This run uses the ASAP7 PDK with modified .lib files. The gates' delay, capacitance and power values were changed, so the results differ from those of the original ASAP7. The other PDK files (.lef, .gds, wire RC) are unchanged.

===== config.mk =====
export PLATFORM = asap7
export DESIGN_NAME = decode_pipe
export DESIGN_NICKNAME = d
export VERILOG_FILES = /design/src/rtl/decode_pipe_pkg.sv /design/src/rtl/decode_pipe_fifo.sv /design/src/rtl/decode_pipe.sv
export SDC_FILE = /design/constraint.sdc
export NUM_CORES = 1
export LEC_CHECK = 0
export BUFFER_PORTS_ARGS = -buffer_cell BUFx4_ASAP7_75t_R
export CELL_PAD_IN_SITES_DETAIL_PLACEMENT = 0
export CELL_PAD_IN_SITES_GLOBAL_PLACEMENT = 1
export CORE_MARGIN = 1
export CORE_UTILIZATION = 40
export CORNER = TC
export CTS_CLUSTER_DIAMETER = 50
export DETAILED_ROUTE_END_ITERATION = 10
export PLACE_DENSITY = 0.79
export SLEW_MARGIN = 10
export SYNTH_ARGS = -nofsm -noshare
export SYNTH_HDL_FRONTEND = slang
export SYNTH_SLANG_ARGS = --single-unit
export TC_NLDM_LIB_FILES = /design/modified/asap7sc7p5t_AO_RVT_TT_nldm_211120.lib /design/modified/asap7sc7p5t_INVBUF_RVT_TT_nldm_220122.lib /design/modified/asap7sc7p5t_OA_RVT_TT_nldm_211120.lib /design/modified/asap7sc7p5t_SIMPLE_RVT_TT_nldm_211120.lib /design/modified/asap7sc7p5t_SEQ_RVT_TT_nldm_220123.lib

===== constraint.sdc =====
# times in ps, capacitances in fF
create_clock -name clock -period 315 [get_ports clock]
set_input_delay 63 -clock clock [delete_from_list [all_inputs] [get_ports clock]]
set_output_delay 63 -clock clock [all_outputs]
set_load 1 [all_outputs]

===== src/rtl/decode_pipe_pkg.sv =====
// decode_pipe_pkg: shared types and the decode table for decode_pipe.
//   opcode_e        - 4-bit opcode enumeration (IR[15:12])
//   alu_ctrl_e      - alu_control encodings
//   pcsel1_e        - pcselect1 encodings
//   wsel_e          - W_Control (writeback select) encodings
//   E_*             - bit positions inside the 6-bit E_Control word
//   ctrl_t          - decoded control bundle stored per queue entry
//   decode_instr()  - opcode -> control decode table
package decode_pipe_pkg;

    typedef enum logic [3:0] {
        OP_BR   = 4'h0,
        OP_ADD  = 4'h1,
        OP_LD   = 4'h2,
        OP_ST   = 4'h3,
        OP_RSV4 = 4'h4,
        OP_AND  = 4'h5,
        OP_LDR  = 4'h6,
        OP_STR  = 4'h7,
        OP_RTI  = 4'h8,
        OP_NOT  = 4'h9,
        OP_LDI  = 4'hA,
        OP_STI  = 4'hB,
        OP_JMP  = 4'hC,
        OP_RSVD = 4'hD,
        OP_LEA  = 4'hE,
        OP_TRAP = 4'hF
    } opcode_e;

    typedef enum logic [1:0] {
        ALU_ADD = 2'b00,
        ALU_AND = 2'b01,
        ALU_NOT = 2'b10
    } alu_ctrl_e;

    typedef enum logic [1:0] {
        PC1_NONE  = 2'b00,
        PC1_PCREL = 2'b01,
        PC1_BASE  = 2'b10,
        PC1_JMP   = 2'b11
    } pcsel1_e;

    typedef enum logic [1:0] {
        WB_ALU   = 2'b00,
        WB_PCREL = 2'b01,
        WB_MEM   = 2'b10
    } wsel_e;

    // E_Control = {alu_control[1:0], pcselect1[1:0], pcselect2, op2select}
    localparam int unsigned E_ALU_LSB = 4;
    localparam int unsigned E_PC1_LSB = 2;
    localparam int unsigned E_PC2_BIT = 1;
    localparam int unsigned E_OP2_BIT = 0;

    typedef struct packed {
        logic [5:0] e_control;
        logic [1:0] w_control;
        logic       mem_control;
        logic       illegal;
    } ctrl_t;

    // Queue entry layout is {IR, npc, ctrl}; the IR/npc width follows the
    // DATA_W parameter of decode_pipe, so the full entry struct is declared
    // there on top of ctrl_t.

    // imm_sel is IR[5]: 1 selects imm5, 0 selects the register operand.
    // Unsupported opcodes return all controls 0 with illegal=1.
    function automatic ctrl_t decode_instr(input logic [3:0] opc, input logic imm_sel);
        ctrl_t     c;
        alu_ctrl_e alu;
        pcsel1_e   pc1;
        wsel_e     wsel;
        logic      pc2;
        logic      op2;
        c    = '0;
        alu  = ALU_ADD;
        pc1  = PC1_NONE;
        wsel = WB_ALU;
        pc2  = 1'b0;
        op2  = 1'b0;
        case (opcode_e'(opc))
            OP_ADD: op2 = ~imm_sel;
            OP_AND: begin
                alu = ALU_AND;
                op2 = ~imm_sel;
            end
            OP_NOT: alu = ALU_NOT;
            OP_BR, OP_ST: begin
                pc1 = PC1_PCREL;
                pc2 = 1'b1;
            end
            OP_LD: begin
                pc1  = PC1_PCREL;
                pc2  = 1'b1;
                wsel = WB_MEM;
            end
            OP_LDI: begin
                pc1  = PC1_PCREL;
                pc2  = 1'b1;
                wsel = WB_MEM;
                c.mem_control = 1'b1;
            end
            OP_STI: begin
                pc1 = PC1_PCREL;
                pc2 = 1'b1;
                c.mem_control = 1'b1;
            end
            OP_LEA: begin
                pc1  = PC1_PCREL;
                pc2  = 1'b1;
                wsel = WB_PCREL;
            end
            OP_LDR: begin
                pc1  = PC1_BASE;
                wsel = WB_MEM;
            end
            OP_STR: pc1 = PC1_BASE;
            OP_JMP: pc1 = PC1_JMP;
            default: c.illegal = 1'b1;
        endcase
        c.e_control[E_ALU_LSB +: 2] = alu;
        c.e_control[E_PC1_LSB +: 2] = pc1;
        c.e_control[E_PC2_BIT]      = pc2;
        c.e_control[E_OP2_BIT]      = op2;
        c.w_control                 = wsel;
        return c;
    endfunction

endpackage


===== src/rtl/decode_pipe_fifo.sv =====
// decode_pipe_fifo: DEPTH-entry circular queue of entry_t.
//   clock, reset : rising-edge clock, asynchronous active-high reset
//   push, pop    : qualified write / read strobes (caller guarantees legality)
//   din          : entry written on push
//   dout         : current head entry (valid only when count != 0)
//   count        : number of occupied entries, 0..DEPTH
// DEPTH must be a power of 2 so the pointers wrap naturally.
module decode_pipe_fifo #(
    parameter type         entry_t = logic [7:0],
    parameter int unsigned DEPTH   = 2
) (
    input  logic                     clock,
    input  logic                     reset,
    input  logic                     push,
    input  logic                     pop,
    input  entry_t                   din,
    output entry_t                   dout,
    output logic [$clog2(DEPTH):0]   count
);

    localparam int unsigned PTR_W = $clog2(DEPTH);

    logic [PTR_W-1:0] wptr;
    logic [PTR_W-1:0] rptr;
    entry_t           mem [DEPTH];

    always_ff @(posedge clock or posedge reset) begin
        if (reset) begin
            wptr  <= '0;
            rptr  <= '0;
            count <= '0;
        end else begin
            if (push) wptr <= wptr + 1'b1;
            if (pop)  rptr <= rptr + 1'b1;
            case ({push, pop})
                2'b10:   count <= count + 1'b1;
                2'b01:   count <= count - 1'b1;
                default: ;
            endcase
        end
    end

    // Storage needs no reset: a slot is only observed after it is written.
    always_ff @(posedge clock) begin
        if (push) mem[wptr] <= din;
    end

    assign dout = mem[rptr];

endmodule


===== src/rtl/decode_pipe.sv =====
// decode_pipe: instruction decode stage with a DEPTH-entry output queue.
// Each accepted instruction is decoded on entry and stored with its IR/NPC;
// the head of the queue drives the outputs one cycle after push.
//   clock, reset            : rising-edge clock, async active-high reset
//   en_decode               : stage enable; low freezes queue and outputs
//   in_valid / in_ready     : upstream handshake (instr_dout, npc_in)
//   out_valid / out_ready   : downstream handshake on the queue head
//   IR, npc_out             : head instruction and next PC
//   E_Control               : {alu_control[1:0], pcselect1[1:0], pcselect2, op2select}
//   W_Control               : writeback select (00 ALU, 01 PC-rel, 10 memory)
//   Mem_Control             : indirect access (LDI/STI)
//   illegal                 : head opcode unsupported
// Build option: DECODE_PIPE_ILLEGAL_TRAP_EN flags unsupported opcodes on
// illegal; when undefined they pass through as no-ops and illegal stays 0.
module decode_pipe
    import decode_pipe_pkg::*;
#(
    parameter int unsigned DATA_W = 16,
    parameter int unsigned DEPTH  = 2
) (
    input  logic              clock,
    input  logic              reset,
    input  logic              en_decode,
    input  logic              in_valid,
    output logic              in_ready,
    input  logic [DATA_W-1:0] instr_dout,
    input  logic [DATA_W-1:0] npc_in,
    output logic              out_valid,
    input  logic              out_ready,
    output logic [DATA_W-1:0] IR,
    output logic [DATA_W-1:0] npc_out,
    output logic [5:0]        E_Control,
    output logic [1:0]        W_Control,
    output logic              Mem_Control,
    output logic              illegal
);

    localparam int unsigned CNT_W = $clog2(DEPTH) + 1;

    typedef struct packed {
        logic [DATA_W-1:0] ir;
        logic [DATA_W-1:0] npc;
        ctrl_t             ctrl;
    } decode_entry_t;

    logic             started;
    logic [CNT_W-1:0] count;
    logic             full;
    logic             push;
    logic             pop;
    ctrl_t            raw_ctrl;
    ctrl_t            in_ctrl;
    decode_entry_t    din;
    decode_entry_t    head;

    // Holds in_ready low until the first clock edge after reset releases.
    always_ff @(posedge clock or posedge reset) begin
        if (reset) started <= 1'b0;
        else       started <= 1'b1;
    end

    always_comb begin
        raw_ctrl = decode_instr(instr_dout[15:12], instr_dout[5]);
        in_ctrl  = raw_ctrl;
`ifdef DECODE_PIPE_ILLEGAL_TRAP_EN
        in_ctrl.illegal = raw_ctrl.illegal;
`else
        in_ctrl.illegal = 1'b0;
`endif
    end

    always_comb begin
        din      = '0;
        din.ir   = instr_dout;
        din.npc  = npc_in;
        din.ctrl = in_ctrl;
    end

    assign full      = (count == CNT_W'(DEPTH));
    assign out_valid = (count != '0);
    assign in_ready  = en_decode && started && (!full || out_ready);
    assign push      = en_decode && in_valid && in_ready;
    assign pop       = en_decode && out_valid && out_ready;

    decode_pipe_fifo #(
        .entry_t (decode_entry_t),
        .DEPTH   (DEPTH)
    ) u_fifo (
        .clock (clock),
        .reset (reset),
        .push  (push),
        .pop   (pop),
        .din   (din),
        .dout  (head),
        .count (count)
    );

    // Gating with out_valid makes the outputs read 0 whenever the queue is
    // empty, including the instant an asynchronous reset empties it.
    assign IR          = out_valid ? head.ir  : '0;
    assign npc_out     = out_valid ? head.npc : '0;
    assign E_Control   = out_valid ? head.ctrl.e_control : '0;
    assign W_Control   = out_valid ? head.ctrl.w_control : '0;
    assign Mem_Control = out_valid && head.ctrl.mem_control;
    // Without the trap option the stored flag is always written 0.
    assign illegal     = out_valid && head.ctrl.illegal;

endmodule


===== asap7_excerpts/config.mk =====
# Some lines of asap7/config.mk
# A value set with ?= is a default, which the design's own settings replace.
export DONT_USE_CELLS          = *x1p*_ASAP7* *xp*_ASAP7*
export DONT_USE_CELLS          += SDF* ICG*
export MIN_ROUTING_LAYER       ?= M2
export MIN_CLK_ROUTING_LAYER   ?= M4
export MAX_ROUTING_LAYER       ?= M7

===== asap7_excerpts/tech.lef =====
# Some lines of asap7/lef/asap7_tech_1x_201209.lef
LAYER M1
  TYPE ROUTING ;
  DIRECTION VERTICAL ;
  PITCH 0.036 ;
  WIDTH 0.018 ;
END M1
LAYER M2
  TYPE ROUTING ;
  DIRECTION HORIZONTAL ;
  WIDTH 0.018 ;
  PITCH 0.045 0.036 ;
END M2
LAYER M3
  TYPE ROUTING ;
  DIRECTION VERTICAL ;
  PITCH 0.036 ;
  WIDTH 0.018 ;
END M3
LAYER M4
  TYPE ROUTING ;
  DIRECTION HORIZONTAL ;
  PITCH 0.048 ;
  WIDTH 0.024 ;
END M4
LAYER M5
  TYPE ROUTING ;
  DIRECTION VERTICAL ;
  PITCH 0.048 ;
  WIDTH 0.024 ;
END M5
LAYER M6
  TYPE ROUTING ;
  DIRECTION HORIZONTAL ;
  PITCH 0.064 ;
  WIDTH 0.032 ;
END M6
LAYER M7
  TYPE ROUTING ;
  DIRECTION VERTICAL ;
  PITCH 0.064 ;
  WIDTH 0.032 ;
  TYPE ROUTING ;
  DIRECTION VERTICAL ;
END M7
# Some lines of asap7/lef/asap7sc7p5t_28_R_1x_220121a.lef
SITE asap7sc7p5t
  CLASS CORE ;
  SIZE 0.054 BY 0.270 ;
END asap7sc7p5t

===== asap7_excerpts/setRC.tcl =====
# Some lines of asap7/setRC.tcl
# Resistance in kohm and capacitance in fF, per um of wire. Final timing uses extracted values instead.
set_layer_rc -layer M2 -resistance 4.62311E-02 -capacitance 1.84542E-01
set_layer_rc -layer M3 -resistance 3.63251E-02 -capacitance 1.53955E-01
set_layer_rc -layer M4 -resistance 2.03083E-02 -capacitance 1.89434E-01
set_layer_rc -layer M5 -resistance 1.93005E-02 -capacitance 1.71593E-01
set_layer_rc -layer M6 -resistance 1.18619E-02 -capacitance 1.76146E-01
set_layer_rc -layer M7 -resistance 1.25311E-02 -capacitance 1.47030E-01
set_wire_rc -signal -resistance 3.23151E-02 -capacitance 1.73323E-01
set_wire_rc -clock -resistance 5.13971E-02 -capacitance 1.44549E-01

===== asap7_excerpts/modified/cells.lib =====
/* modified .lib: these are not the original PDK's values */
/* Excerpt of the modified library that the flow read. It holds, for a selection of cell families,
   the type with the most instances after synthesis (run 1). Some cells of the worst setup path
   after synthesis (run 1) are included. Some of that path's arcs have their delay table, with only
   the index points near the path's slews and loads. Further tables are examples, with their first
   few index points only. All files have the units and conditions of the first. Everything else is
   left out. */
/* /design/modified/asap7sc7p5t_AO_RVT_TT_nldm_211120.lib (modified) */
library (asap7sc7p5t_AO_RVT_TT_nldm_211120) {
  delay_model : table_lookup;
  capacitive_load_unit (1,ff);
  leakage_power_unit : "1pW";
  time_unit : "1ps";
  voltage_unit : "1V";
  nom_voltage : 0.7;
  lu_table_template (delay_template_7x7_x1) {
    variable_1 : input_net_transition;
    variable_2 : total_output_net_capacitance;
  }
  cell (AO21x1_ASAP7_75t_R) {
    area : 0.08748;
    leakage_power () {
      value : 58.2398;
    }
    pin (Y) {
      direction : output;
      function : "(A1 * A2) + (B)";
    }
    pin (A1) {
      direction : input;
      capacitance : 0.750634;
      rise_capacitance : 0.750634;
      fall_capacitance : 0.739097;
    }
    pin (A2) {
      direction : input;
      capacitance : 0.769527;
      rise_capacitance : 0.769527;
      fall_capacitance : 0.768973;
    }
    pin (B) {
      direction : input;
      capacitance : 0.770495;
      rise_capacitance : 0.762088;
      fall_capacitance : 0.770495;
    }
  }
  cell (AO21x2_ASAP7_75t_R) {
    area : 0.10206;
    pin (Y) {
      direction : output;
      function : "(A1 * A2) + (B)";
      timing () {
        related_pin : "A2";
        timing_sense : positive_unate;
        timing_type : combinational;
        cell_rise (delay_template_7x7_x1) {
          index_1 ("20, 40");
          index_2 ("1.44, 2.88");
          values ( \
            "30.0985, 34.5932", \
            "36.5777, 41.0667" \
          );
        }
      }
    }
    pin (A1) {
      direction : input;
      capacitance : 0.751058;
      rise_capacitance : 0.751058;
      fall_capacitance : 0.740834;
    }
    pin (A2) {
      direction : input;
      capacitance : 0.77193;
      rise_capacitance : 0.77193;
      fall_capacitance : 0.771387;
    }
    pin (B) {
      direction : input;
      capacitance : 0.772802;
      rise_capacitance : 0.763028;
      fall_capacitance : 0.772802;
    }
  }
}
/* /design/modified/asap7sc7p5t_INVBUF_RVT_TT_nldm_220122.lib (modified) */
library (asap7sc7p5t_INVBUF_RVT_TT_nldm_211120) {
  lu_table_template (delay_template_7x7_x1) {
    variable_1 : input_net_transition;
    variable_2 : total_output_net_capacitance;
  }
  cell (BUFx2_ASAP7_75t_R) {
    area : 0.0729;
    leakage_power () {
      value : 65.4845;
    }
    pin (Y) {
      direction : output;
      function : "A";
    }
    pin (A) {
      direction : input;
      capacitance : 0.758676;
      rise_capacitance : 0.758676;
      fall_capacitance : 0.758607;
    }
  }
  cell (BUFx6f_ASAP7_75t_R) {
    area : 0.1458;
    pin (Y) {
      direction : output;
      function : "A";
      timing () {
        related_pin : "A";
        timing_sense : positive_unate;
        timing_type : combinational;
        cell_rise (delay_template_7x7_x1) {
          index_1 ("40, 80, 160");
          index_2 ("11.52, 23.04");
          values ( \
            "27.386, 34.3279", \
            "33.4656, 40.4165", \
            "41.6608, 48.6348" \
          );
        }
      }
    }
    pin (A) {
      direction : input;
      capacitance : 1.70808;
      rise_capacitance : 1.7064;
      fall_capacitance : 1.70808;
    }
  }
  cell (INVx1_ASAP7_75t_R) {
    area : 0.04374;
    leakage_power () {
      value : 37.3459;
    }
    pin (Y) {
      direction : output;
      function : "!A";
    }
    pin (A) {
      direction : input;
      capacitance : 0.824504;
      rise_capacitance : 0.824504;
      fall_capacitance : 0.824131;
    }
  }
  cell (INVx2_ASAP7_75t_R) {
    area : 0.05832;
    pin (Y) {
      direction : output;
      function : "!A";
      timing () {
        related_pin : "A";
        timing_sense : negative_unate;
        timing_type : combinational;
        cell_fall (delay_template_7x7_x1) {
          index_1 ("40, 80, 160");
          index_2 ("2.88, 5.76, 11.52");
          values ( \
            "26.9485, 37.8011, 54.2304", \
            "35.7335, 50.9192, 72.9612", \
            "47.0142, 67.7166, 97.948" \
          );
        }
      }
    }
    pin (A) {
      direction : input;
      capacitance : 1.58644;
      rise_capacitance : 1.58644;
      fall_capacitance : 1.58484;
    }
  }
}
/* /design/modified/asap7sc7p5t_OA_RVT_TT_nldm_211120.lib (modified) */
library (asap7sc7p5t_OA_RVT_TT_nldm_211120) {
  lu_table_template (delay_template_7x7_x1) {
    variable_1 : input_net_transition;
    variable_2 : total_output_net_capacitance;
  }
  power_lut_template (power_template_7x7_x1) {
    variable_1 : input_transition_time;
    variable_2 : total_output_net_capacitance;
  }
  cell (OA211x2_ASAP7_75t_R) {
    area : 0.11664;
    leakage_power () {
      value : 57.0406;
    }
    pin (Y) {
      direction : output;
      function : "(A1 * B * C) + (A2 * B * C)";
      timing () {
        related_pin : "A1";
        timing_sense : positive_unate;
        timing_type : combinational;
        cell_rise (delay_template_7x7_x1) {
          index_1 ("5, 10, 20");
          index_2 ("1.44, 2.88");
          values ( \
            "35.9479, 41.6688", \
            "37.8733, 43.6014", \
            "42.1026, 47.81" \
          );
        }
      }
      internal_power () {
        related_pin : "C";
        when : "(!A1 * A2 * B)";
        rise_power (power_template_7x7_x1) {
          index_1 ("5, 10");
          index_2 ("1.44, 2.88, 5.76");
          values ( \
            "0.178802, 0.184675, 0.192179", \
            "0.176929, 0.182935, 0.190954" \
          );
        }
      }
    }
    pin (A1) {
      direction : input;
      capacitance : 0.497854;
      rise_capacitance : 0.492785;
      fall_capacitance : 0.497854;
    }
    pin (A2) {
      direction : input;
      capacitance : 0.527246;
      rise_capacitance : 0.526984;
      fall_capacitance : 0.527246;
    }
    pin (B) {
      direction : input;
      capacitance : 0.401688;
      rise_capacitance : 0.401688;
      fall_capacitance : 0.3953;
    }
    pin (C) {
      direction : input;
      capacitance : 0.412543;
      rise_capacitance : 0.412543;
      fall_capacitance : 0.403773;
    }
  }
}
/* /design/modified/asap7sc7p5t_SIMPLE_RVT_TT_nldm_211120.lib (modified) */
library (asap7sc7p5t_SIMPLE_RVT_TT_nldm_211120) {
  lu_table_template (delay_template_7x7_x1) {
    variable_1 : input_net_transition;
    variable_2 : total_output_net_capacitance;
  }
  power_lut_template (power_template_7x7_x1) {
    variable_1 : input_transition_time;
    variable_2 : total_output_net_capacitance;
  }
  cell (AND4x1_ASAP7_75t_R) {
    area : 0.10206;
    leakage_power () {
      value : 35.0086;
    }
    pin (Y) {
      direction : output;
      function : "(A * B * C * D)";
      timing () {
        related_pin : "A";
        timing_sense : positive_unate;
        timing_type : combinational;
        cell_rise (delay_template_7x7_x1) {
          index_1 ("5, 10");
          index_2 ("0.72, 1.44");
          values ( \
            "30.3786, 35.1369", \
            "31.6807, 36.4796" \
          );
        }
      }
      internal_power () {
        related_pin : "D";
        rise_power (power_template_7x7_x1) {
          index_1 ("5, 10");
          index_2 ("0.72, 1.44");
          values ( \
            "0.131977, 0.13665", \
            "0.127807, 0.13235" \
          );
        }
      }
    }
    pin (A) {
      direction : input;
      capacitance : 0.790845;
      rise_capacitance : 0.789306;
      fall_capacitance : 0.790845;
    }
    pin (B) {
      direction : input;
      capacitance : 0.734853;
      rise_capacitance : 0.734853;
      fall_capacitance : 0.719755;
    }
    pin (C) {
      direction : input;
      capacitance : 0.730574;
      rise_capacitance : 0.730574;
      fall_capacitance : 0.713;
    }
    pin (D) {
      direction : input;
      capacitance : 0.755146;
      rise_capacitance : 0.755146;
      fall_capacitance : 0.737887;
    }
  }
  cell (NAND2x1_ASAP7_75t_R) {
    area : 0.08748;
    leakage_power () {
      value : 62.0401;
    }
    pin (Y) {
      direction : output;
      function : "(!A) + (!B)";
    }
    pin (A) {
      direction : input;
      capacitance : 1.00008;
      rise_capacitance : 1.00008;
      fall_capacitance : 0.963511;
    }
    pin (B) {
      direction : input;
      capacitance : 1.00023;
      rise_capacitance : 0.998731;
      fall_capacitance : 1.00023;
    }
  }
  cell (NAND3x2_ASAP7_75t_R) {
    area : 0.2916;
    pin (Y) {
      direction : output;
      function : "(!A) + (!B) + (!C)";
      timing () {
        related_pin : "A";
        timing_sense : negative_unate;
        timing_type : combinational;
        cell_rise (delay_template_7x7_x1) {
          index_1 ("20, 40, 80, 160");
          index_2 ("5.76, 11.52");
          values ( \
            "38.7029, 57.4687", \
            "49.9427, 68.5643", \
            "67.7455, 91.5207", \
            "93.3429, 125.516" \
          );
        }
      }
    }
    pin (A) {
      direction : input;
      capacitance : 2.67028;
      rise_capacitance : 2.662;
      fall_capacitance : 2.67028;
    }
    pin (B) {
      direction : input;
      capacitance : 2.61021;
      rise_capacitance : 2.61021;
      fall_capacitance : 2.50739;
    }
    pin (C) {
      direction : input;
      capacitance : 2.40852;
      rise_capacitance : 2.40852;
      fall_capacitance : 2.2904;
    }
  }
  cell (OR3x1_ASAP7_75t_R) {
    area : 0.08748;
    leakage_power () {
      value : 46.4297;
    }
    pin (Y) {
      direction : output;
      function : "(A) + (B) + (C)";
      timing () {
        related_pin : "A";
        timing_sense : positive_unate;
        timing_type : combinational;
        cell_rise (delay_template_7x7_x1) {
          index_1 ("5, 10, 20");
          index_2 ("0.72, 1.44, 2.88");
          values ( \
            "17.8283, 21.9291, 29.7221", \
            "20.0737, 24.1668, 31.9721", \
            "23.9262, 28.0292, 35.8431" \
          );
        }
      }
    }
    pin (A) {
      direction : input;
      capacitance : 0.603339;
      rise_capacitance : 0.603339;
      fall_capacitance : 0.6012;
    }
    pin (B) {
      direction : input;
      capacitance : 0.564123;
      rise_capacitance : 0.552578;
      fall_capacitance : 0.564123;
    }
    pin (C) {
      direction : input;
      capacitance : 0.564415;
      rise_capacitance : 0.551792;
      fall_capacitance : 0.564415;
    }
  }
  cell (TIEHIx1_ASAP7_75t_R) {
    area : 0.04374;
    leakage_power () {
      value : 0.675161;
    }
    pin (H) {
      direction : output;
      function : "1";
    }
  }
  cell (XNOR2x2_ASAP7_75t_R) {
    area : 0.16038;
    leakage_power () {
      value : 101.711;
    }
    pin (Y) {
      direction : output;
      function : "(A * B) + (!A * !B)";
      timing () {
        related_pin : "A";
        timing_sense : positive_unate;
        timing_type : combinational;
        when : "B";
        cell_rise (delay_template_7x7_x1) {
          index_1 ("5, 10, 20");
          index_2 ("1.44, 2.88");
          values ( \
            "18.769, 21.9366", \
            "19.7586, 22.9258", \
            "21.6855, 24.8422" \
          );
        }
      }
    }
    pin (A) {
      direction : input;
      capacitance : 1.29363;
      rise_capacitance : 1.28796;
      fall_capacitance : 1.29363;
    }
    pin (B) {
      direction : input;
      capacitance : 1.25066;
      rise_capacitance : 1.25066;
      fall_capacitance : 1.11157;
    }
  }
}
/* /design/modified/asap7sc7p5t_SEQ_RVT_TT_nldm_220123.lib (modified) */
library (asap7sc7p5t_SEQ_RVT_TT_nldm_220123) {
  lu_table_template (delay_template_7x7) {
    variable_1 : input_net_transition;
    variable_2 : total_output_net_capacitance;
  }
  power_lut_template (passive_power_template_7x1) {
    variable_1 : input_transition_time;
  }
  cell (DFFASRHQNx1_ASAP7_75t_R) {
    area : 0.37908;
    pin (QN) {
      direction : output;
      function : "IQN";
      timing () {
        related_pin : "CLK";
        timing_sense : non_unate;
        timing_type : rising_edge;
        cell_rise (delay_template_7x7) {
          index_1 ("5, 10");
          index_2 ("5.76, 11.52, 23.04");
          values ( \
            "106.006, 138.539, 200.184", \
            "108.323, 140.857, 202.501" \
          );
        }
      }
    }
    pin (CLK) {
      direction : input;
      capacitance : 0.620285;
      rise_capacitance : 0.620285;
      fall_capacitance : 0.617869;
    }
    pin (D) {
      direction : input;
      capacitance : 0.75265;
      rise_capacitance : 0.75265;
      fall_capacitance : 0.748732;
    }
    pin (RESETN) {
      direction : input;
      capacitance : 0.991319;
      rise_capacitance : 0.991319;
      fall_capacitance : 0.988014;
    }
    pin (SETN) {
      direction : input;
      capacitance : 1.44646;
      rise_capacitance : 1.4435;
      fall_capacitance : 1.44646;
    }
    ff (IQN,IQNN) {
      clear : "!SETN";
      clocked_on : "CLK";
      next_state : "!D";
      preset : "!RESETN";
    }
  }
  cell (DFFHQNx1_ASAP7_75t_R) {
    area : 0.2916;
    leakage_power () {
      value : 91.8948;
    }
    pin (QN) {
      direction : output;
      function : "IQN";
    }
    pin (CLK) {
      direction : input;
      capacitance : 0.636146;
      rise_capacitance : 0.635786;
      fall_capacitance : 0.636146;
      internal_power () {
        when : "(!D * !QN)";
        fall_power (passive_power_template_7x1) {
          index_1 ("5, 10, 20");
          values ( \
            "0.682866, 0.678782, 0.671762" \
          );
        }
      }
    }
    pin (D) {
      direction : input;
      capacitance : 0.748821;
      rise_capacitance : 0.748821;
      fall_capacitance : 0.744646;
    }
    ff (IQN,IQNN) {
      clocked_on : "CLK";
      next_state : "!D";
    }
  }
}

The following results are with the modified .lib, not the original.
Use of the excerpt's cells after synthesis (run 1)
{"cell_type": "DFFHQNx1", "n": 82, "total_area_um2": 23.911}
{"cell_type": "INVx1", "n": 80, "total_area_um2": 3.499}
{"cell_type": "AND4x1", "n": 78, "total_area_um2": 7.961}
{"cell_type": "AO21x1", "n": 50, "total_area_um2": 4.374}
{"cell_type": "NAND2x1", "n": 45, "total_area_um2": 3.937}
{"cell_type": "OA211x2", "n": 41, "total_area_um2": 4.782}
{"cell_type": "BUFx2", "n": 34, "total_area_um2": 2.479}
{"cell_type": "AO21x2", "n": 11, "total_area_um2": 1.123}
{"cell_type": "BUFx6f", "n": 8, "total_area_um2": 1.166}
{"cell_type": "DFFASRHQNx1", "n": 5, "total_area_um2": 1.895}
{"cell_type": "XNOR2x2", "n": 5, "total_area_um2": 0.802}
{"cell_type": "OR3x1", "n": 5, "total_area_um2": 0.437}
{"cell_type": "NAND3x2", "n": 2, "total_area_um2": 0.583}
{"cell_type": "INVx2", "n": 2, "total_area_um2": 0.117}
{"cell_type": "TIEHIx1", "n": 1, "total_area_um2": 0.044}
{"cell_type": "other types (15)", "n": 51, "total_area_um2": 5.832}
{"cell_type": "total", "n": 500, "total_area_um2": 62.942}

Slew, load and delay along the worst setup path after synthesis (run 1)
Ideal clock, no wire load.
{"block": "synth_path_start", "path_type": "register -> register", "launch_clk_at_ps": 0.0}
{"cell_type": "DFFASRHQNx1", "pins": "CLK->QN", "edge_in_out": "rise->rise", "input_slew_ps": 0.0, "fanout": 7, "load_fF": 8.07, "arc_delay_ps": 116.7}
{"cell_type": "INVx2", "pins": "A->Y", "edge_in_out": "rise->fall", "input_slew_ps": 110.2, "fanout": 7, "load_fF": 7.29, "arc_delay_ps": 63.9}
{"cell_type": "NAND3x2", "pins": "A->Y", "edge_in_out": "fall->rise", "input_slew_ps": 73.9, "fanout": 5, "load_fF": 7.38, "arc_delay_ps": 71.5}
{"cell_type": "BUFx6f", "pins": "A->Y", "edge_in_out": "rise->rise", "input_slew_ps": 82.0, "fanout": 10, "load_fF": 11.95, "arc_delay_ps": 33.9}
{"cell_type": "AO21x2", "pins": "A2->Y", "edge_in_out": "rise->rise", "input_slew_ps": 20.5, "fanout": 1, "load_fF": 0.75, "arc_delay_ps": 28.1}
{"block": "synth_capture", "arrival_time_ps": 314.2, "required_ps": 287.9, "path_slack_ps": -26.3}

The following results are with the modified .lib, not the original.
==> impl_metrics.toml, run 1 <==
[cells_and_area]
multi_input_area_um2 = 29.2
synthToLayoutAreaGrowth_pct = 28.0
postLayoutCellArea_um2 = 80.6
diodes = 0
filler_cell_count = 799
layout-drive-gt1-share = 0.373
fin_cells = 700
regArea_um2 = 25.8
num-nets-final = 640

[setup_path]
cp-start-kind = "register"
crit_fanout = 48
path_cells = "BUFx12 -> NAND2x1 -> OA211x2 -> BUFx4f"
arrival_ps = 331
critPathMaxStageDelay_ps = 100
end_kind = "output pin"
slowest_stage = "DFFASRHQNx1"
crit_type = "reg2out"
crit_buf_inv = 2
crit_family = "flip-flops"
crit_required_ps = 252

[synthesis]
ys_seq_area_frac = 0.410
synth_fa_ha_area_frac = 0
yosys.area_share.simple = 0.228
syn_area_um2 = 62.9
synth-main-ff-cell = "DFFHQNx1"
ys_types = 30
yosysTopAreaCell = "DFFHQNx1"
async_flop_share = 0.0575
synth_area_leaders = "DFFHQNx1, AND4x1, OA211x2"
synth_comb_area_leader = "simple AND/OR/NAND/NOR gates"
syn_avg_cell_area_um2 = 0.126
ys_seq_elements = 87
yosysTopAreaCellShare = 0.380
yosysWarnings = 1
yosys.area_share.xor_xnor = 0.0127
syn_inst = 500
synth_compound_area_frac = 0.220

[timing]
holdWs_ps = 12.0
rsz0062_at_grt = "yes"
fin_crit_ps = 394
post-route-period-util = 1.25
fmax_ghz = 2.54
worst_slack_ps = -78.5
clock_skew_ps = 4.75
setup_viol = 108
tightestPinTransition_ps = 97.8
finalHoldViolations = 0
maxSlewHeadroom = 0.694
tns_ps = -3248
slew_viol_final = 0

[die]
initial_utilization = 0.406
die_w_um = 14.5
die_area_um2 = 212
top_level_ports = 81
rows = 46
dieHeight_um = 14.5
core_area_um2 = 155

[pwr]
p_leak_nw = 36.4
ir_drop_uv = 6210
cellPowerDensity_nw_per_um2 = 27400

[placement]
place_ws_ps = -9.58
place.gp.congestion = 0.517
hpwl_um = 882
dp_cells = 655
place_area_um2 = 72.8
port_buffers = 79

[outcome]
failed_checks = "setup timing"
status = "finished with violations"

[job]
drv_cap = 0

[detailed_routing]
via_count = 4871
wl_m4_um = 148
wl_um = 1450
top_layer = "M5"
drt-m2-wl_um = 558
drtAntennaViolNets = 0
post-route-drc-count = 0
drt_first_pass_iters = 4
dr.first_iter.drc_count = 160
wl_per_cell_um = 2.07
vias_per_cell = 6.96
wl_m3_um = 688

[cts]
hold_buffers = 0
cts_max_level = 3
numCtsBuffers = 9
cts.sinks = 87
root_buffer = "BUFx4"
cts.clk_slew.worst_paths_ps = 28
cts_tree = "done"
clock_latency_ps = 62
cts_buffer_depth = 2

[grt]
grt_max_degree = 49
grt_use_total = 0.0835
grt_pass1_vias = 4420
overflow = 0
grt_pass1_wl_um = 2220

[min_path]
hold_path_class = "in2async"
-- layout by cell type, fill, tap and decap left out, types with 18 or more instances in the layout --
| master | count |
|---|---|
| AOI21x1 | 20 |
| INVx1 | 80 |
| BUFx4f | 44 |
| BUFx6f | 26 |
| AND4x1 | 78 |
| AO21x1 | 50 |
| BUFx3 | 18 |
| BUFx4 | 46 |
| DFFHQNx1 | 82 |
| NAND2x1 | 42 |
| OA211x2 | 41 |
-- per-stage QoR --
step | power (mW) | utilization
4_1_cts | 2.19 | 0.512
5_1_grt | 2.27 | 0.520
2_1_floorplan | 1.57 | -
3_3_place_gp | 1.87 | 0.470
3_5_place_dp | 1.88 | 0.470
6_report | 2.21 | 0.520
-- cells by family after synthesis --
| logic type | Yosys count |
|---|---|
| other | 2 |
| XOR/XNOR | 5 |
| AO/OA/AOI/OAI | 130 |
| AND/OR/NAND/NOR | 144 |
| buffers and inverters | 132 |
| flip-flops | 87 |
-- area by class of cell --
class                      count  share of cell area
clock buffer                  12              0.0170
clock inverter                 4             0.00416
inverter                      82              0.0451
multi-input combinational    279               0.362
sequential                    87               0.320
tap                           92              0.0333
tie                            7             0.00380
timing repair buffer         137               0.214
-- per-layer routing --
layer / track usage / vias to the layer above
M5: 0.0317 / 0
M4: 0.0242 / 51
M3: 0.161 / 297
M6: 0 / 0
M1: - / 1925
M7: 0 / -
M2: 0.190 / 2598
-- sequential cells by signal, summed over array words and instances (netlist names) --
register	flops
started	1
u_fifo.wptr	1
u_fifo.count	2
u_fifo.rptr	1
u_fifo.mem	82
-- what timing repair did --
| item | CTS | global route |
|---|---|---|
| gates resized for setup | 84 | 41 |
| cloned | 12 | 3 |
| pin swaps | 37 | 41 |
| endpoints found under the setup margin | 90 | 127 |
| setup buffers | 14 | 5 |
| hold endpoints to repair | 0 | 0 |
-- cell usage after synthesis, types with 2 or more instances --
| library cell | instances |
|---|---|
| OR4x1 | 4 |
| OR3x1 | 5 |
| DFFASRHQNx1 | 5 |
| INVx2 | 2 |
| BUFx3 | 5 |
| AND2x2 | 2 |
| DFFHQNx1 | 82 |
| INVx1 | 80 |
| OA21x2 | 3 |
| AND5x1 | 2 |
| AND3x1 | 4 |
| BUFx4f | 3 |
| AO21x1 | 50 |
| NAND2x1 | 45 |
| NAND3x2 | 2 |
| AO21x2 | 11 |
| BUFx6f | 8 |
| AND4x1 | 78 |
| XNOR2x2 | 5 |
| OA211x2 | 41 |
| AO31x2 | 2 |
| BUFx2 | 34 |
| AOI21x1 | 20 |
-- where the power goes --
part	leakage (nW)	internal, mW	total [mW]	switching (mW)
sequential	7.86	0.741	0.857	0.116
clock	1.09	0.0947	0.242	0.147
combinational	27.4	0.624	1.11	0.483
total	36.4	1.46	2.21	0.746
-- path summary, 6_finish.rpt --
kind	startpoint	end	slack, ps	cells after the start
worst min register to register	u_fifo.mem[0][40]	u_fifo.mem[0][40]	77	1
worst max-delay path	u_fifo.rptr	IR[13]	-79	4
worst min-delay path	reset	started	12	2
min in group clock	npc_in[2]	u_fifo.mem[1][11]	38	3
max in group asynchronous	reset	u_fifo.rptr	273	2
worst max register to register	u_fifo.count[0]	u_fifo.mem[0][33]	-17	8
Power figures use the tool's default switching activity.
==> run 2: changes to the inputs <==
Settings changed: BUFFER_PORTS_ARGS -buffer_cell BUFx4_ASAP7_75t_R to default, CORE_UTILIZATION 40 to 44, DONT_BUFFER_PORTS from default to 1.
The following results are with the modified .lib, not the original.
==> run 2 against run 1 <==
The flow still finishes with violations (setup timing); fmax rose by 11%; largest cell class unchanged; sequential power barely moved; first-iteration DRC count fell by 23%; sequential share of layout area rose by 4.1 points.
==> impl_metrics.toml, run 2 (synthesized netlist as in run 1, its figures left out) <==
[placement]
dp_cells = 570
place_area_um2 = 64.3
port_buffers = 0
hpwl_um = 851
place.gp.congestion = 0.523
place_ws_ps = -4.94

[setup_path]
path_cells = "BUFx3 -> INVx2 -> OR3x2 -> BUFx6f -> BUFx12f -> AND3x1"
crit_family = "flip-flops"
slowest_stage = "DFFASRHQNx1"
reg2reg_from = "u_fifo.count[0]"
crit_required_ps = 252
reg2reg_depth = 9
r2r_end = "u_fifo.mem[0][6]"
end_kind = "output pin"
crit_buf_inv = 4
cp-start-kind = "register"
reg2reg_slack_ps = -20
crit_fanout = 2
arrival_ps = 293
crit_type = "reg2out"
critPathMaxStageDelay_ps = 89

[timing]
finalHoldViolations = 0
fin_crit_ps = 356
slew_viol_final = 0
clock_skew_ps = 4.55
tightestPinTransition_ps = 94.3
holdWs_ps = 2.87
fmax_ghz = 2.81
maxSlewHeadroom = 0.705
rsz0062_at_grt = "yes"
worst_slack_ps = -40.8
tns_ps = -2192
post-route-period-util = 1.13
setup_viol = 106

[cts]
root_buffer = "BUFx4"
cts_buffer_depth = 2
clock_latency_ps = 61
cts_tree = "done"
cts_max_level = 3
numCtsBuffers = 9
cts.sinks = 87
cts.clk_slew.worst_paths_ps = 27

[detailed_routing]
drtAntennaViolNets = 0
via_count = 4601
wl_um = 1450
post-route-drc-count = 0
vias_per_cell = 7.51
drt_first_pass_iters = 4
wl_per_cell_um = 2.36
dr.first_iter.drc_count = 123

[die]
dieHeight_um = 14.0
die_w_um = 14.0
rows = 44
die_area_um2 = 195
top_level_ports = 81
initial_utilization = 0.444
core_area_um2 = 142

[grt]
grt_pass1_vias = 4193
grt_max_degree = 45
overflow = 0
grt_use_total = 0.0914
grt_pass1_wl_um = 2200

[cells_and_area]
num-nets-final = 558
layout-drive-gt1-share = 0.278
diodes = 0
final_common_cell = "DFFHQNx1"
filler_cell_count = 761
fin_cells = 613
synthToLayoutAreaGrowth_pct = 13.3
reg_top3 = "u_fifo.mem x82, u_fifo.count x2"
largest_register = "u_fifo.mem"
regArea_um2 = 25.8
postLayoutCellArea_um2 = 71.3
layout_common_cells = "DFFHQNx1, INVx1, AND4x1"
largest_reg_flops = 82
fin_util = 0.503
multi_input_area_um2 = 29.4

[job]
drv_cap = 0

[pwr]
cellPowerDensity_nw_per_um2 = 27400
ir_drop_uv = 5750
p_leak_nw = 29.9
power_mw = 1.96

[outcome]
failed_checks = "setup timing"
status = "finished with violations"

[min_path]
hold_path_class = "in2async"
run 2: routing by layer:
layer / track usage / vias to the layer above / routed length, um
M6: 0 / 0 / 0
M1: - / 1760 / -
M4: 0.0421 / 63 / 183
M3: 0.170 / 318 / 648
M5: 0.0369 / 0 / 67
M7: 0 / - / 0
M2: 0.200 / 2460 / 550
run 2: worst register-to-register path, stage delays in order, from the launching register on:
cell and delay (ps):
DFFASRHQNx1 89, BUFx3 23, INVx2 9, OR3x2 54, BUFx3 25, BUFx6f 17
NAND3x2 22, BUFx6f 28, BUFx12f 21, OA21x2 33
run 2: where the power goes:
| part | internal, mW | switching (mW) |
|---|---|---|
| clock network | 0.0982 | 0.139 |
| logic | 0.438 | 0.426 |
| registers | 0.741 | 0.113 |
| total | 1.28 | 0.678 |
run 2: what timing repair did:
action                                  CTS  global route
pin swaps                                10            21
endpoints found under the setup margin   96           119
resized for setup                        44            22
hold buffers                              1             0
cloned                                   11             3
endpoints found under the hold margin     5             0
setup buffers                            10             5
run 2: cell type report:
cell class,count,area share
clock buffers,13,0.0208
tie cells,7,0.00429
inverters,82,0.0509
flip-flops and latches,87,0.362
multi-input cells,279,0.412
clock inverters,2,0.00225
well taps,88,0.0360
repair buffers,55,0.112
run 2: how the worst max path moves through the flow:
| stage | start | to | slack (ps) | cells after the start |
|---|---|---|---|---|
| after floorplan | u_fifo.wptr | u_fifo.mem[1][31] | -26 | 4 |
| after global placement | u_fifo.count[0] | u_fifo.mem[1][27] | 1 | 5 |
| after detailed placement | u_fifo.count[0] | u_fifo.mem[1][28] | -5 | 5 |
| after CTS | u_fifo.count[0] | IR[9] | -43 | 5 |
| after global routing | u_fifo.count[0] | in_ready | -53 | 6 |
| final | u_fifo.count[0] | in_ready | -41 | 6 |
==> run 3: changes to the inputs <==
Settings changed: ABC_AREA from default to 1, MAX_ROUTING_LAYER from default to M5.
The following results are with the modified .lib, not the original.
==> run 3 against run 2 <==
The run still ends with setup timing unresolved; synthesized cell count is 8.8% lower; largest power group unchanged; first-iteration DRC count decreased by 38%; critical path depth down 3; total power decreased by 0.51%.
==> impl_metrics.toml, run 3 <==
[synthesis]
syn_inst = 456
synth-main-ff-cell = "DFFHQNx1"
ys_seq_elements = 87
yosys-top-cells-count = "DFFHQNx1, INVx1, AO21x1, NAND2x1"
synth.most_common_cell = "DFFHQNx1"
syn_area_um2 = 59.2
synth_area_leaders = "DFFHQNx1, OA211x2, AOI21x1"
ys_types = 25
syn_avg_cell_area_um2 = 0.130
yosysTopAreaCellShare = 0.404
async_flop_share = 0.0575
yosysWarnings = 1
ys_seq_area_frac = 0.436
yosysTopAreaCell = "DFFHQNx1"

[die]
die_w_um = 13.6
initial_utilization = 0.452
core_area_um2 = 131
top_level_ports = 81
die_area_um2 = 185
rows = 42
dieHeight_um = 13.6

[cells_and_area]
num-nets-final = 581
layout-drive-gt1-share = 0.404
diodes = 0
largest_reg_flops = 82
synthToLayoutAreaGrowth_pct = 27.8
reg_top3 = "u_fifo.mem x82, u_fifo.count x2"
final_common_cell = "DFFHQNx1"
largest_register = "u_fifo.mem"
fin_cells = 633
layout_common_cells = "DFFHQNx1, INVx1, AO21x1"

[cts]
cts.clk_slew.worst_paths_ps = 28
clock_latency_ps = 62
cts.sinks = 87
numCtsBuffers = 9
cts_max_level = 3
cts_tree = "done"
cts_buffer_depth = 2
root_buffer = "BUFx4"

[setup_path]
end_kind = "output pin"
path_cells = "BUFx6f -> NAND2x1 -> OA211x2"
slowest_stage = "DFFASRHQNx1"
crit_required_ps = 252
crit_type = "reg2out"
critPathLaunch = "u_fifo.rptr"
reg2reg_depth = 10
arrival_ps = 325
critPathMaxStageDelay_ps = 104
cp-start-kind = "register"
reg2reg_from = "u_fifo.count[0]"
crit_fanout = 43

[timing]
maxSlewHeadroom = 0.671
post-route-period-util = 1.23
worst_slack_ps = -73.2
clock_skew_ps = 4.21
fmax_ghz = 2.58
rsz0062_at_grt = "yes"
setup_viol = 125
finalHoldViolations = 0
slew_viol_final = 0
tightestPinTransition_ps = 105
fin_crit_ps = 388
holdWs_ps = 3.92

[pwr]
cellPowerDensity_nw_per_um2 = 25700
power_mw = 1.95
p_leak_nw = 35.8
combinationalPowerShare = 0.449
p_int_mw = 1.26
pwr-share-seq = 0.429
ir_drop_uv = 7940
switchingPower_uw = 684
p_sw_frac = 0.351
p_clk_frac = 0.122

[outcome]
status = "finished with violations"
failed_checks = "setup timing"

[placement]
port_buffers = 0
place.gp.congestion = 0.551
hpwl_um = 766
dp_cells = 544

[grt]
overflow = 0
grt_pass1_wl_um = 2020
grt_pass1_vias = 4024
grt_max_degree = 44
grt_use_total = 0.116

[detailed_routing]
via_count = 4229
wl_um = 1300
dr.first_iter.drc_count = 76
vias_per_cell = 6.68
wl_per_cell_um = 2.05
post-route-drc-count = 0
drtAntennaViolNets = 0
drt_first_pass_iters = 3

[min_path]
hold_path_class = "in2async"

[job]
drv_cap = 0
run 3: cells by family (layout without fill, tap and decap cells):
logic type,after synthesis,count (layout),share of synthesized area
AOI/OAI and AO/OA,135,135,0.242
xor gates and xnor gates,6,6,0.0162
buffers and inverters,89,177,0.0938
DFF,87,87,0.436
other,2,7,0.00148
and+or+nand+nor,137,137,0.210
run 3: power groups by stage:
stage          clock network (mW)  registers [mW]  logic (mW)
3_5_place_dp                    0           0.857       0.752
6_report                    0.237           0.835       0.873
5_1_grt                     0.250           0.844       0.915
3_3_place_gp                    0           0.855       0.745
2_1_floorplan                   0           0.854       0.659
4_1_cts                     0.239           0.836       0.871
run 3: timing repair:
item,CTS,global route
endpoints found under the hold margin,32,1
setup buffers,27,11
hold buffers,28,1
setup endpoints to repair,125,126
resized for setup,118,22
cloned,13,0
pin swaps,7,10
run 3: routing by layer:
metal  wire (um)  global-route usage  part of all wire  vias to the layer above
M1             -                   -                 -                     1671
M5            59              0.0338             0.045                        0
M3           629               0.177              0.48                      205
M2           508               0.200              0.39                     2295
M7             0                   -                 0                        -
M4           100              0.0250             0.077                       58
M6             0                   -                 0                        0
run 3: final cells by class:
| cell class | instances | area [um2] |
|---|---|---|
| multi-input cells | 278 | 30.1 |
| tie cells | 7 | 0.306 |
| fillers | 648 | 55.3 |
| clock buffers | 10 | 1.12 |
| repair buffers | 108 | 12.9 |
| well taps | 84 | 2.45 |
| inverters | 53 | 2.45 |
| clock inverters | 6 | 0.525 |
| flip-flops and latches | 87 | 25.8 |
run 3: path summary, 6_finish.rpt:
check	endpoint	slack, ps
worst max register to register	u_fifo.mem[1][5]	-28
min in group clock	u_fifo.mem[0][30]	10
worst max-delay path	IR[2]	-73
max in group asynchronous	u_fifo.rptr	282
worst min register to register	u_fifo.mem[0][27]	76
worst min-delay path	started	4
run 3: stage by stage:
step | TNS (ps) | util | worst slack (ps) | cell area (um2)
2_1_floorplan | -2861 | - | -46.9 | 59.5
3_3_place_gp | -1218 | 0.477 | -24.8 | 62.5
3_5_place_dp | -1316 | 0.477 | -27.5 | 62.5
4_1_cts | -3785 | 0.571 | -60.8 | 74.8
5_1_grt | -5061 | 0.578 | -79.0 | 75.7
6_report | -3954 | 0.578 | -73.2 | 75.7
run 3: critical path: cells and delay by family (launching register included):
kind	cells	cell delay, ps
AND/OR/NAND/NOR	1	50
AO/OA/AOI/OAI	1	46
flip-flops	1	104
buffers and inverters	1	34
